$ cat config.mk
export PLATFORM = ihp-sg13g2
export DESIGN_NAME = spi_flash_reader
export DESIGN_NICKNAME = d
export VERILOG_FILES = /design/src/rtl/spi_flash_reader.sv
export SDC_FILE = /design/constraint.sdc
export NUM_CORES = 1
export LEC_CHECK = 0
export BUFFER_PORTS_ARGS = -buffer_cell sg13g2_buf_4
export CAP_MARGIN = 20
export CORE_MARGIN = 22
export CORE_UTILIZATION = 56
export CTS_BUF_LIST = sg13g2_buf_8
export CTS_CLUSTER_DIAMETER = 30
export DETAILED_ROUTE_END_ITERATION = 6
export GPL_ROUTABILITY_DRIVEN = 1
export PLACE_DENSITY_LB_ADDON = 0.3
export SYNTH_ARGS = -nofsm -noshare
export SYNTH_HDL_FRONTEND = slang
export SYNTH_SLANG_ARGS = --single-unit
$ cat constraint.sdc
create_clock -name clk -period 1.3 [get_ports clk]
set_input_delay 0.065 -clock clk [delete_from_list [all_inputs] [get_ports clk]]
set_output_delay 0.065 -clock clk [all_outputs]
set_load 0.005 [all_outputs]
$ cat src/rtl/spi_flash_reader.sv
// SPI NOR "Read Data" (0x03) sequencer feeding a byte-level spi engine.
// Define SPI_FLASH_WAKEUP_EN to prefix each read with a 0xAB release frame.
module spi_flash_reader #(
  parameter int LEN_WIDTH      = 16,
  parameter int CS_HIGH_CYCLES = 4,
  parameter int WAKE_CYCLES    = 64
) (
  input  logic                 clk,
  input  logic                 resetn,
  input  logic                 req_valid,
  output logic                 req_ready,
  input  logic [23:0]          req_addr,
  input  logic [LEN_WIDTH-1:0] req_len,
  output logic                 busy,
  output logic                 done,
  output logic                 out_valid,
  output logic [7:0]           out_data,
  input  logic                 out_ready,
  output logic                 flash_csn,
  output logic                 tx_valid,
  output logic [7:0]           tx_data,
  input  logic                 tx_ready,
  input  logic                 rx_valid,
  input  logic [7:0]           rx_data,
  output logic                 rx_ready
);

  localparam int TMAX = (CS_HIGH_CYCLES > WAKE_CYCLES) ?
                        CS_HIGH_CYCLES : WAKE_CYCLES;
  localparam int TW = $clog2(TMAX + 1);
  localparam logic [TW-1:0] GAP_LOAD = TW'(CS_HIGH_CYCLES - 1);

  typedef enum logic [3:0] {
    IDLE,
`ifdef SPI_FLASH_WAKEUP_EN
    WAKE,
    WAKE_GAP,
    WAKE_WAIT,
`endif
    CMD,
    ADDR2,
    ADDR1,
    ADDR0,
    DATA,
    GAP
  } state_t;

`ifdef SPI_FLASH_WAKEUP_EN
  localparam state_t START = WAKE;
  localparam logic [TW-1:0] WAKE_LOAD = TW'(WAKE_CYCLES - 1);
`else
  localparam state_t START = CMD;
`endif

  state_t               state_q, state_d;
  logic                 armed_q;
  logic                 zero_q;
  logic                 sent_q;
  logic [23:0]          addr_q;
  logic [LEN_WIDTH-1:0] cnt_q;
  logic                 out_valid_q;
  logic [7:0]           out_data_q;
  logic [TW-1:0]        tmr_q;

  logic req_fire;
  logic tx_fire;
  logic rx_fire;
  logic tmr_zero;
  logic entering;

  assign req_fire  = req_valid && req_ready;
  assign tx_fire   = tx_valid && tx_ready;
  assign rx_fire   = rx_valid && rx_ready;
  assign tmr_zero  = (tmr_q == '0);
  assign entering  = (state_d != state_q);
  assign busy      = (state_q != IDLE);
  assign done      = ((state_q == GAP) && tmr_zero) || zero_q;
  assign out_valid = out_valid_q;
  assign out_data  = out_data_q;

  always_comb begin
    state_d   = state_q;
    req_ready = 1'b0;
    flash_csn = 1'b1;
    tx_valid  = 1'b0;
    tx_data   = 8'h00;
    rx_ready  = 1'b0;
    unique case (state_q)
      IDLE: begin
        req_ready = armed_q;
        if (req_valid && armed_q && (req_len != '0))
          state_d = START;
      end
`ifdef SPI_FLASH_WAKEUP_EN
      WAKE: begin
        flash_csn = 1'b0;
        tx_valid  = !sent_q;
        tx_data   = 8'hAB;
        rx_ready  = sent_q;
        if (rx_fire) state_d = WAKE_GAP;
      end
      WAKE_GAP: begin
        if (tmr_zero) state_d = WAKE_WAIT;
      end
      WAKE_WAIT: begin
        if (tmr_zero) state_d = CMD;
      end
`endif
      CMD: begin
        flash_csn = 1'b0;
        tx_valid  = !sent_q;
        tx_data   = 8'h03;
        rx_ready  = sent_q;
        if (rx_fire) state_d = ADDR2;
      end
      ADDR2: begin
        flash_csn = 1'b0;
        tx_valid  = !sent_q;
        tx_data   = addr_q[23:16];
        rx_ready  = sent_q;
        if (rx_fire) state_d = ADDR1;
      end
      ADDR1: begin
        flash_csn = 1'b0;
        tx_valid  = !sent_q;
        tx_data   = addr_q[15:8];
        rx_ready  = sent_q;
        if (rx_fire) state_d = ADDR0;
      end
      ADDR0: begin
        flash_csn = 1'b0;
        tx_valid  = !sent_q;
        tx_data   = addr_q[7:0];
        rx_ready  = sent_q;
        if (rx_fire) state_d = DATA;
      end
      DATA: begin
        // a dummy byte is clocked only into an empty output buffer
        flash_csn = 1'b0;
        tx_valid  = !sent_q && !out_valid_q && (cnt_q != '0);
        rx_ready  = sent_q && !out_valid_q;
        if ((cnt_q == '0) && out_valid_q && out_ready)
          state_d = GAP;
      end
      GAP: begin
        if (tmr_zero) state_d = IDLE;
      end
      default: state_d = IDLE;
    endcase
  end

  always_ff @(posedge clk or negedge resetn) begin
    if (!resetn) begin
      state_q     <= IDLE;
      armed_q     <= 1'b0;
      zero_q      <= 1'b0;
      sent_q      <= 1'b0;
      addr_q      <= '0;
      cnt_q       <= '0;
      out_valid_q <= 1'b0;
      out_data_q  <= '0;
      tmr_q       <= '0;
    end else begin
      state_q <= state_d;
      armed_q <= 1'b1;
      zero_q  <= req_fire && (req_len == '0);
      if (req_fire) begin
        addr_q <= req_addr;
        cnt_q  <= req_len;
      end
      if (tx_fire)
        sent_q <= 1'b1;
      else if (rx_fire)
        sent_q <= 1'b0;
      if (rx_fire && (state_q == DATA)) begin
        out_valid_q <= 1'b1;
        out_data_q  <= rx_data;
        cnt_q       <= cnt_q - LEN_WIDTH'(1);
      end else if (out_valid_q && out_ready) begin
        out_valid_q <= 1'b0;
      end
      if (entering && (state_d == GAP))
        tmr_q <= GAP_LOAD;
`ifdef SPI_FLASH_WAKEUP_EN
      else if (entering && (state_d == WAKE_GAP))
        tmr_q <= GAP_LOAD;
      else if (entering && (state_d == WAKE_WAIT))
        tmr_q <= WAKE_LOAD;
`endif
      else if (!tmr_zero)
        tmr_q <= tmr_q - TW'(1);
    end
  end

endmodule

Word-level counts from Yosys, hierarchy flattened
Index checks and enable logic that the tools add are counted.
{"block": "op_classes", "muxes": 21, "n_addsub": 2, "n_reduce_logical": 30, "eq_ne": 9}
{"op": "zero test 16 bit", "n": 2}
{"op": "2-to-1 mux 16 bit", "n": 2}
{"op": "case mux 8 bit (4 select lines)", "n": 1}
{"op": "nonzero test 16 bit", "n": 2}
{"op": "2-to-1 mux 4 bit", "n": 7}
{"op": "case mux 4 bit (7 select lines)", "n": 1}
{"op": "== test 4 x 3 -> 1 bit (second input constant)", "n": 4}
{"op": "subtractor 16 x 1 -> 16 bit (second input constant)", "n": 1}
{"op": "logical AND 1 bit", "n": 15}
{"op": "2-to-1 mux 7 bit", "n": 2}
{"op": "== test 4 x 2 -> 1 bit (second input constant)", "n": 2}
{"op": "zero test 7 bit", "n": 1}
{"op": "subtractor 7 x 1 -> 7 bit (second input constant)", "n": 1}
{"op": "2-to-1 mux 1 bit", "n": 6}
{"op": "nonzero test 2 bit", "n": 3}
{"op": "OR reduction 5 bit", "n": 1}
{"op": "== test 4 x 1 -> 1 bit (second input constant)", "n": 1}
{"op": "zero test 4 bit", "n": 1}
{"op": "!= test 4 bit", "n": 1}
{"op": "case mux 1 bit (2 select lines)", "n": 2}
{"op": "nonzero test 4 bit", "n": 1}
{"op": "OR reduction 4 bit", "n": 1}
{"op": "zero test 1 bit", "n": 2}
{"op": "!= test 2 x 1 -> 1 bit (second input constant)", "n": 1}
{"op": "logical OR 1 bit", "n": 1}
{"block": "word_totals", "output_inout_bits": 23, "register_bits": 63, "in_bits": 54, "wordCells": 71}

Longest topological paths before layout
Gate-level depths: netlist of the first run.
{"block": "logic_depth", "ltp_word": 9, "mapped_depth": 8}

Worst setup path after synthesis of the first run
Ideal clock, no wire load.
{"block": "synth_path", "path_kind": "reg-to-reg", "from": "register state_q[1]", "to": "register addr_q[8]", "slack_ps": 190, "t_arrival_ps": 989, "synth_period_minus_slack_ps": 1110, "path_buffers": 3, "setup_time_ps": 122, "path_stages_with_launch": 7, "cell_sequence": "dfrbpq_1 buf_8 nor3_2 and3_1 buf_8 buf_2 mux2_1"}
{"block": "synth_via", "elab_chain_cells": 3}
{"item": "from (decl)", "line": "55", "rtl": "state_t state_q, state_d;"}
{"item": "from (signal assigned)", "line": "164", "rtl": "state_q <= state_d;"}
{"item": "zero test 4 bit", "line": "88", "rtl": "unique case (state_q)"}
{"item": "2-to-1 mux 1 bit", "line": "88"}
{"item": "logical AND 1 bit", "line": "71", "rtl": "assign req_fire = req_valid && req_ready;"}
{"item": "to (signal assigned)", "line": "168", "rtl": "addr_q <= req_addr;"}
{"item": "to (decl)", "line": "59", "rtl": "logic [23:0] addr_q;"}
No other way between the ends.
A chain may end at the register's enable or synchronous reset.

Worst setup path in the final report of the first run
{"block": "layout_path", "from": "register cnt_q[7]", "to": "output tx_valid"}
{"block": "layout_via", "elab_chain_cells": 3}
{"item": "from (decl)", "line": "60", "rtl": "logic [LEN_WIDTH-1:0] cnt_q;"}
{"item": "from (signal assigned)", "line": "169", "rtl": "cnt_q <= req_len;"}
{"item": "from (signal assigned)", "line": "178", "rtl": "cnt_q <= cnt_q - LEN_WIDTH'(1);"}
{"item": "nonzero test 16 bit", "line": "140", "rtl": "tx_valid = !sent_q && !out_valid_q && (cnt_q != '0);"}
{"item": "logical AND 1 bit", "line": "140"}
{"item": "case mux 1 bit (2 select lines)", "line": "88"}
{"item": "to (decl)", "line": "20", "rtl": "output logic tx_valid,"}
No other way between the ends.

==> run summary, run 1 <==
status - finished with violations
failing checks - fanout limit
clk buf depth - 2
Worst Path Class, Setup - reg2out
Post-Place Cell Area - 0.00723 sq mm
final setup vio count - 0
worst-path cell chain - nor2_1 > nand4_1 > nor3_2 > nor3_2 > buf_4
drc violations - 0
WL Metal3 - 5080 um
routed len/inst - 26.4 um
worst path required time - 1.24 ns
top sig layer - Metal4
# Taps - 0
final net count - 512
via/cell ratio - 6.16
Root Driver - buf_8
area grow syn2layout - 30.1%
Max Cap Viol - 0
1st-iter DRT viols - 123
share of cells above drive strength 1 - 28.8%
vias in the first global route - 2981
Die Span Y - 147 um
Finished Cell Area - 0.00777 sq mm
syn_nets - 380
Avg Cell Area, Syn - 18.3 sq um
FMAX - 0.823 GHz
Max Slew Vio Count - 0
Pwr Density - 927 mW/mm^2
clk slew on worst S/H paths - 0.03 ns
leakage power - 233 nW
top cells by area, synth - dfrbpq_1 51%, mux2_1 12%, o21ai_1 3.6%, nor3_1 3.5%, inv_1 2.4%
first drt pass iteration count - 4
top cell type's share of synthesized area - 50.9%
number of fill cells - 452
DIE WIDTH - 147 um
pin count of the biggest net entering global routing - 17
max-fanout violation count - 1
Netlist Area Pre-Place - 0.00597 sq mm
post-place setup slack - 0.0617 ns
grt total ovfl - 0
unrepaired setup endpoints after global routing - no
Clock Latency Late Sink - 0.22 ns
first-pass GRT wire length - 18700 um
critical path arrival - 1.15 ns
clk sinks - 62
CP startpoint kind - flip-flop
min Tclk post-route - 1.22 ns
FP Rows - 27
DP HPWL - 9660 um
final core occ - 74.1%
flops & latches, synth - 62
total power draw - 7.20 mW
Final Skew - 0.00400 ns
CTS tree - built
I/O Pins - 77
Worst setup EP type - primary output
GRT Total Usage - 7.75%
Metal2 WL - 6700 um
sequential area share after synthesis - 50.9%
Antenna diodes - 0
Max-Slew Margin vs Limit - 89.7%
Placed Cells - 433
Die ar. - 0.0217 sq mm
synth warn - 1
final WL - 12100 um
Yosys top cell by area - dfrbpq_1
Detail Route Antenna Nets - 0
Main synth FF type - dfrbpq_1
Final GP Congestion - 0.520
Crit path top cell by count - nor3_2
post-synthesis cell type count - 35
via count - 2819
initial antenna violation count - 0
period utilization - 93.5%
H-tree Lvls - 4
IO buf count - 76
Post-Layout Cell Count - 458
final setup margin - 0.0847 ns
HP Class - in2reg
Critical Path Max Stage Delay - 0.26 ns
Max FO, Critical Path - 5
TNS Setup - 0 ns
Initial Util - 57.0%
Slew @ Worst Pin - 0.259 ns
Synth Instances - 326
Hold Fails Final Rpt - 0
TritonCTS buffer count - 17
Max VDD drop - 0.0104 V
crit path max-delay cell type - nand4_1
Fin Hold WS - 0.0241 ns
core region area - 0.0105 sq mm
Metal4 routed wirelength - 301 um
## cell usage in the layout, fill, tap and decap left out, types with 2 or more instances in the layout
master,instances
a221oi_1,9
and2_1,4
nor2_1,9
o21ai_1,24
nor3_2,6
a21oi_1,13
or4_1,2
nand2b_1,5
buf_8,18
nor4_1,7
a21o_1,4
dfrbpq_1,61
nor2b_1,12
nand3b_1,5
buf_2,14
nor2_2,3
nand4_1,6
nand3_1,11
buf_4,80
mux2_1,40
or2_1,4
nor3_1,20
a22oi_1,6
inv_1,28
buf_1,34
nand2_1,13
or3_1,4
nor4_2,3
and4_1,2
## sequential cells by signal, summed over array words and instances (netlist names)
register   flops
cnt_q         16
out_valid      1
armed_q        1
sent_q         1
state_q        3
addr_q        24
tmr_q          7
out_data       8
zero_q         1
## metal layers
| metal | track usage [%] | vias up |
|---|---|---|
| Metal1 | - | 1476 |
| Metal2 | 20.2 | 1296 |
| Metal3 | 11.8 | 47 |
| Metal4 | 0.108 | 0 |
| Metal5 | 0 | - |
## critical path, delay by kind of cell (launching register included)
family	cells	cell delay, ns
buffers and inverters	1	0.08
flip-flops	1	0.21
AND/OR/NAND/NOR	4	0.63
## what timing repair did
action                                  4_1_cts  5_1_grt
hold buffers                                  1        0
hold endpoints to repair                      1        0
setup buffers                                 1        4
pin swaps                                     2        3
gates resized for setup                       4       16
endpoints found under the setup margin        8       20
## synth_stat cells (5+ instances only)
| cell type | number |
|---|---|
| a21oi_1 | 13 |
| a221oi_1 | 9 |
| a22oi_1 | 6 |
| buf_1 | 5 |
| buf_2 | 5 |
| buf_8 | 5 |
| dfrbpq_1 | 62 |
| inv_1 | 26 |
| mux2_1 | 40 |
| nand2_1 | 13 |
| nand2b_1 | 6 |
| nand3_1 | 11 |
| nand3b_1 | 5 |
| nand4_1 | 6 |
| nor2_1 | 11 |
| nor2b_1 | 13 |
| nor3_1 | 23 |
| nor4_1 | 7 |
| o21ai_1 | 24 |
## report_power, final
group	internal [mW]	total [mW]	switching (mW)
sequential	3.56	3.88	0.321
clock	0.952	1.48	0.527
combinational	1.06	1.84	0.776
total	5.58	7.20	1.62
## final cells by class
cell class / instances / area [sq um] / area share (%)
Timing Repair Buffer: 130 / 1570 / 20.3
Tie cell: 1 / 7.26 / 0.0934
Clock buffer: 17 / 401 / 5.16
Multi-Input combinational cell: 220 / 2600 / 33.4
Sequential cell: 62 / 3040 / 39.1
Inverter: 26 / 142 / 1.82
Clock inverter: 2 / 10.9 / 0.140
## cells by family (layout without fill, tap and decap cells)
group                  Yosys count  in the layout  share of synthesized area, %
AND/OR/NAND/NOR                123            123                          20.6
flip-flops                      62             62                          50.9
AO/OA/AOI/OAI                   56             56                          9.75
buffers and inverters           43            175                          6.20
multiplexers                    41             41                          12.5
other                            1              1                         0.122
## path summary, 6_finish.rpt
kind	cells past startpoint	end	startpoint	slack [ns]
setup reg to reg	6	addr_q[5]	state_q[0]	0.09
min in group asynchronous	1	tmr_q[5]	resetn	0.06
setup / recovery	5	tx_valid	cnt_q[7]	0.08
hold / removal	3	cnt_q[11]	req_len[11]	0.02
hold reg to reg	2	tmr_q[6]	tmr_q[6]	0.30
max in group asynchronous	3	addr_q[12]	resetn	0.76
(Power assumes the default switching activity.)
==> inputs of run 2 (changes only) <==
Clock period 1.3 ns to 1.38 ns, I/O delays scaled along.
==> run 2 against run 1 <==
- the flow still finishes with violations (fanout limit)
- first-iteration DRC count increased by 1.6%
- clock skew fell by 0.00092 ns
- critical path depth up 1
- flip-flop and latch count unchanged
- utilization is 1.6 points lower
- largest power group unchanged
==> run summary, run 2 (synthesized netlist as in run 1, its figures left out) <==
status - finished with violations
failing checks - fanout limit
DIE WIDTH - 147 um (unchanged)
max reg flops - 24 (unchanged)
Final GP Congestion - 0.525 (+0.83%)
final WL - 12000 um (-0.41%)
most frequent cells in the layout - 76 x buf_4, 62 x dfrbpq_1, 40 x mux2_1, 28 x inv_1, 27 x buf_1
Seq. cell area - 0.00304 sq mm (about the same)
1st-iter DRT viols - 125 (+1.6%)
share of cells above drive strength 1 - 27.0% (-1.9 points)
first drt pass iteration count - 4 (unchanged)
Die ar. - 0.0217 sq mm (unchanged)
pin count of the biggest net entering global routing - 17 (unchanged)
Max Cap Viol - 0 (unchanged)
Hold Fails Final Rpt - 0 (unchanged)
Logic pwr share - 24.4% (-1.1 points)
Max VDD drop - 0.00786 V (-25%)
Antenna diodes - 0 (unchanged)
FMAX - 0.772 GHz
# Taps - 0 (unchanged)
via count - 2772 (-1.7%)
R2R Path End - cnt_q[3]
Die Span Y - 147 um (unchanged)
Net Switching - 1.52 mW (-6.6%)
Pint - 5.20 mW (-6.8%)
via/cell ratio - 6.23 (+1.2%)
Finished Cell Area - 0.00760 sq mm (-2.2%)
critical path arrival - 1.23 ns (+0.08 ns)
hold path cells - 3 (unchanged)
Final Skew - 0.00307 ns (-0.000921 ns)
HP Class - in2reg
TNS Setup - 0 ns (unchanged)
commonest non-fill, non-tap cell in the layout - buf_4
total power draw - 6.72 mW (-6.7%)
r2r setup slk - 0.10 ns (about the same)
max-fanout violation count - 1 (unchanged)
Worst setup EP type - primary output
switching part of the total power - 22.6% (+0.042 points)
unrepaired setup endpoints after global routing - no
clk sinks - 62 (unchanged)
Clock Latency Late Sink - 0.22 ns (about the same)
Post-Place Cell Area - 0.00715 sq mm (-1.1%)
reg2reg path depth - 6 (unchanged)
IO buf count - 76 (unchanged)
Max FO, Critical Path - 7 (+2)
first-pass GRT wire length - 18500 um (-1.5%)
FP Rows - 27 (unchanged)
routed len/inst - 27.1 um (+2.5%)
Max-Slew Margin vs Limit - 89.0% (-0.62 points)
I/O Pins - 77 (unchanged)
Reg power frac - 54.8% (+0.9 points)
clk buf depth - 2 (unchanged)
initial antenna violation count - 0 (unchanged)
Detail Route Antenna Nets - 0 (unchanged)
number of fill cells - 463 (+2.4%)
power share of the clock group - 20.8% (+0.3 points)
grt total ovfl - 0 (unchanged)
Slew @ Worst Pin - 0.275 ns (+0.0156 ns)
Root Driver - buf_8
worst path required time - 1.31 ns (+0.07 ns)
period utilization - 93.8%
DP HPWL - 9660 um (about the same)
leakage power - 241 nW (+3.4%)
Biggest register - addr_q
TritonCTS buffer count - 17 (unchanged)
area grow syn2layout - 27.2%
min Tclk post-route - 1.29 ns
drc violations - 0 (unchanged)
Pwr Density - 884 mW/mm^2 (-4.6%)
final setup vio count - 0 (unchanged)
CTS tree - built
clk slew on worst S/H paths - 0.03 ns (about the same)
Hold EP - cnt_q[1]
GRT Total Usage - 7.69% (-0.065 points)
H-tree Lvls - 4 (unchanged)
Initial Util - 57.0% (unchanged)
vias in the first global route - 2812 (-5.7%)
FF-to-FF Start - state_q[1]
Worst Path Class, Setup - reg2out
CP startpoint kind - flip-flop
final net count - 499 (-2.5%)
Max Slew Vio Count - 0 (unchanged)
multi-input logic area - 0.00257 sq mm (-1.0%)
worst min-delay path startpoint - req_len[1]
core region area - 0.0105 sq mm (unchanged)
## run 2: cell types whose count changed in the layout (fill, tap and decap cells not counted), sizes merged
cell	before	now
buf	146	133
## run 2: power by group through the flow
stage	clock, mW	combinational (mW)	sequential [mW]
finish	1.40	1.64	3.68
global placement	0	1.58	3.67
floorplan	0	0.979	3.59
detailed placement	0	1.62	3.70
global route	1.47	1.80	3.73
CTS	1.41	1.64	3.68
## run 2: worst max path at each step
stage | startpoint | endpoint | cells past startpoint
global placement | cnt_q[3] | cnt_q[12] | 4
detailed placement | state_q[1] | cnt_q[3] | 6
CTS | cnt_q[6] | tx_valid | 6
floorplan | state_q[1] | addr_q[8] | 6
global route | cnt_q[7] | tx_valid | 5
finish | state_q[1] | tx_data[1] | 6
## run 2: critical path, stage by stage (launching register included)
cell,delay (ns)
dfrbpq_1,0.23
buf_1,0.18
nor2b_2,0.20
a22oi_1,0.09
or2_1,0.12
o21ai_1,0.06
buf_4,0.13
## run 2: metrics by stage
stage | cells | hold WS (ns) | setup slack (ns) | util, %
final | 445 | 0.0274 | 0.0853 | 72.5
after global routing | 445 | 0.0173 | 0.00484 | 72.5
after CTS | 444 | 0.0177 | 0.0144 | 72.3
after detailed placement | 424 | 0.230 | 0.120 | 68.2
after global placement | 424 | 0.229 | 0.177 | 68.2
after floorplan | 326 | 0.143 | 0.270 | -
## run 2: layer usage
layer	share of wire, %	global-route usage, %	vias up	wire length (um)
Metal5	0	0	-	0
Metal4	1.9	0	0	229
Metal3	41	10.9	66	4950
Metal2	57	21.1	1254	6860
Metal1	-	-	1452	-
## run 2: what timing repair did
| item | CTS | global route |
|---|---|---|
| hold endpoints to repair | 1 | 0 |
| setup buffers | 0 | 1 |
| hold buffers | 1 | 0 |
| pin swaps | 1 | 2 |
| gates resized for setup | 1 | 5 |
| setup endpoints to repair | 7 | 9 |
## run 2: final cells by class
type | count | area share [%]
clock buffer | 17 | 5.28
clock inverter | 2 | 0.143
inverter | 26 | 1.86
multi-input combinational | 220 | 33.8
sequential | 62 | 40.0
tie | 1 | 0.0955
timing repair buffer | 117 | 18.9
==> inputs of run 3 (changes only) <==
Settings changed: CORE_UTILIZATION 56 to 25, SKIP_LAST_GASP from default to 1.
==> run 3 against run 2 <==
- sequential power is essentially flat
- critical endpoint is now state_q[1]
- clock power about the same
- the run still ends with fanout limit unresolved
- final area grew 2.1%
==> run summary, run 3 (synthesized netlist as in run 1, its figures left out) <==
Reg power frac - 53.9% (-0.9 points)
Post-Layout Cell Count - 457 (+2.7%)
initial antenna violation count - 0 (unchanged)
pin count of the biggest net entering global routing - 17 (unchanged)
first-pass GRT wire length - 20300 um (+10%)
Metal4 routed wirelength - 120 um (-48%)
reg2reg path depth - 6 (unchanged)
clk slew on worst S/H paths - 0.03 ns (about the same)
drc violations - 0 (unchanged)
H-tree Lvls - 4 (unchanged)
Detail Route Antenna Nets - 0 (unchanged)
Max-Slew Margin vs Limit - 87.2% (-1.8 points)
clk buf depth - 2 (unchanged)
Worst Path Class, Setup - reg2reg
CP startpoint kind - flip-flop
hold path cells - 3 (unchanged)
critical path arrival - 1.40 ns (+0.17 ns)
FP Rows - 40 (+48%)
TNS Setup - 0 ns (unchanged)
grt total ovfl - 0 (unchanged)
crit path max-delay cell type - nor4_2
area grow syn2layout - 29.9%
via/cell ratio - 6.12 (-1.8%)
final setup margin - 0.0912 ns (+0.00597 ns)
Net Switching - 1.54 mW (+1.6%)
Critical Path Max Stage Delay - 0.25 ns (+0.02 ns)
Metal2 WL - 7350 um (+7.1%)
R2R Path End - state_q[1]
Max VDD drop - 0.00496 V (-37%)
Max Slew Vio Count - 0 (unchanged)
critical path's top delay family - simple AND/OR/NAND/NOR gates
IO buf count - 76 (unchanged)
Post-Place Cell Area - 0.00722 sq mm (+0.94%)
routed len/inst - 29.3 um (+8.4%)
most frequent cells in the layout - 81 x buf_4, 62 x dfrbpq_1, 40 x mux2_1, 37 x buf_1, 27 x inv_1
Pwr Density - 874 mW/mm^2 (-1.1%)
failing checks - fanout limit
worst min-delay path startpoint - tx_ready
share of cells above drive strength 1 - 27.4% (+0.39 points)
post-place setup slack - 0.115 ns (-0.00568 ns)
DP HPWL - 10600 um (+9.9%)
number of buffers and inverters on the critical path - 2 (unchanged)
GRT Total Usage - 4.65% (-3.0 points)
Max Cap Viol - 0 (unchanged)
core region area - 0.0233 sq mm (+120%)
clk sinks - 62 (unchanged)
Hold EP - sent_q
Logic pwr share - 25.0% (+0.6 points)
Root Driver - buf_8
power share of the clock group - 21.0% (+0.2 points)
Biggest register - addr_q
Max FO, Critical Path - 8 (+1)
vias in the first global route - 3043 (+8.2%)
worst path required time - 1.49 ns (+0.18 ns)
min Tclk post-route - 1.29 ns (-0.00597 ns)
FF-to-FF Start - cnt_q[3]
commonest non-fill, non-tap cell in the layout - buf_4
worst-path cell chain - nor4_2 > nand2_2 > buf_1 > nor4_2 > buf_1 > or4_2
Initial Util - 25.6% (-31 points)
Final GP Congestion - 0.520 (-0.80%)
switching part of the total power - 22.7% (+0.14 points)
DIE WIDTH - 199 um (+35%)
r2r setup slk - 0.09 ns (about the same)
WL Metal3 - 5940 um (+20%)
final WL - 13400 um (+11%)
Clock Latency Late Sink - 0.22 ns (about the same)
TritonCTS buffer count - 17 (unchanged)
final setup vio count - 0 (unchanged)
Hold Fails Final Rpt - 0 (unchanged)
first drt pass iteration count - 4 (unchanged)
FMAX - 0.776 GHz (+0.46%)
1st-iter DRT viols - 143 (+14%)
max-fanout violation count - 1 (unchanged)
max reg flops - 24 (unchanged)
I/O Pins - 77 (unchanged)
Final Skew - 0.00290 ns (-0.000178 ns)
period utilization - 93.4% (-0.43 points)
Placed Cells - 430 (+1.4%)
Die ar. - 0.0394 sq mm (+82%)
Antenna diodes - 0 (unchanged)
Slew @ Worst Pin - 0.320 ns (+0.0457 ns)
Worst setup EP type - flip-flop
Pint - 5.24 mW (+0.77%)
unrepaired setup endpoints after global routing - yes
CTS tree - built
Finished Cell Area - 0.00776 sq mm (+2.1%)
HP Class - in2reg
final net count - 511 (+2.4%)
status - finished with violations
# Taps - 0 (unchanged)
Die Span Y - 199 um (+35%)
leakage power - 1020 nW (+320%)
via count - 2795 (+0.83%)
==> run 3: cell types whose count changed in the layout (fill, tap and decap cells not counted), moves of 2 or more <==
cell / change
buf_8: +2
buf_2: -5
buf_1: +10
buf_4: +5
==> run 3: tightest hold or removal path, cell delays in order <==
cell,delay [ns]
buf_4,0.06
nand3b_1,0.04
o21ai_1,0.05
==> run 3: per-layer routing <==
layer | GRT usage [%] | part of all wire (%) | vias up
Metal1 | - | - | 1475
Metal2 | 11.5 | 55 | 1293
Metal3 | 7.58 | 44 | 27
Metal4 | 0 | 0.90 | 0
Metal5 | 0 | 0 | -
==> run 3: metrics by stage <==
stage	hold slack, ns	total power [mW]	util (%)
2_1_floorplan	0.143	4.57	-
3_3_place_gp	0.225	5.33	31.0
3_5_place_dp	0.225	5.34	31.0
4_1_cts	0.0148	6.82	32.9
5_1_grt	0.00710	7.14	33.3
6_report	0.0258	6.78	33.3
==> run 3: how the worst max path moves through the flow <==
| stage | endpoint | cells past startpoint | startpoint | slack [ns] |
|---|---|---|---|---|
| after floorplan | addr_q[8] | 6 | state_q[1] | 0.27 |
| after global placement | out_data[4] | 5 | sent_q | 0.14 |
| after detailed placement | out_data[4] | 5 | sent_q | 0.11 |
| after CTS | tx_data[1] | 7 | state_q[2] | -0.007 |
| after global routing | tx_data[1] | 6 | state_q[1] | -0.0004 |
| final | state_q[1] | 6 | cnt_q[3] | 0.09 |
==> run 3: timing repair <==
item                       4_1_cts  5_1_grt
hold buffers                     1        0
pin swaps                        1        4
hold endpoints to repair         1        0
setup endpoints to repair        7       13
resized for setup                4        8
cloned                           0        0
setup buffers                    1        6
==> run 3: cell type report <==
type | count | area [sq um]
tie cells | 1 | 7.26
flip-flops and latches | 62 | 3040
multi-input cells | 220 | 2580
clock inverters | 2 | 10.9
inverters | 26 | 143
fillers | 1537 | 15500
repair buffers | 129 | 1580
clock buffers | 17 | 401
==> run 3: power groups by stage <==
stage / clock, mW / combinational, mW / sequential (mW)
2_1_floorplan: 0 / 0.979 / 3.59
3_3_place_gp: 0 / 1.65 / 3.68
3_5_place_dp: 0 / 1.66 / 3.69
4_1_cts: 1.47 / 1.68 / 3.67
5_1_grt: 1.54 / 1.88 / 3.72
6_report: 1.43 / 1.70 / 3.66
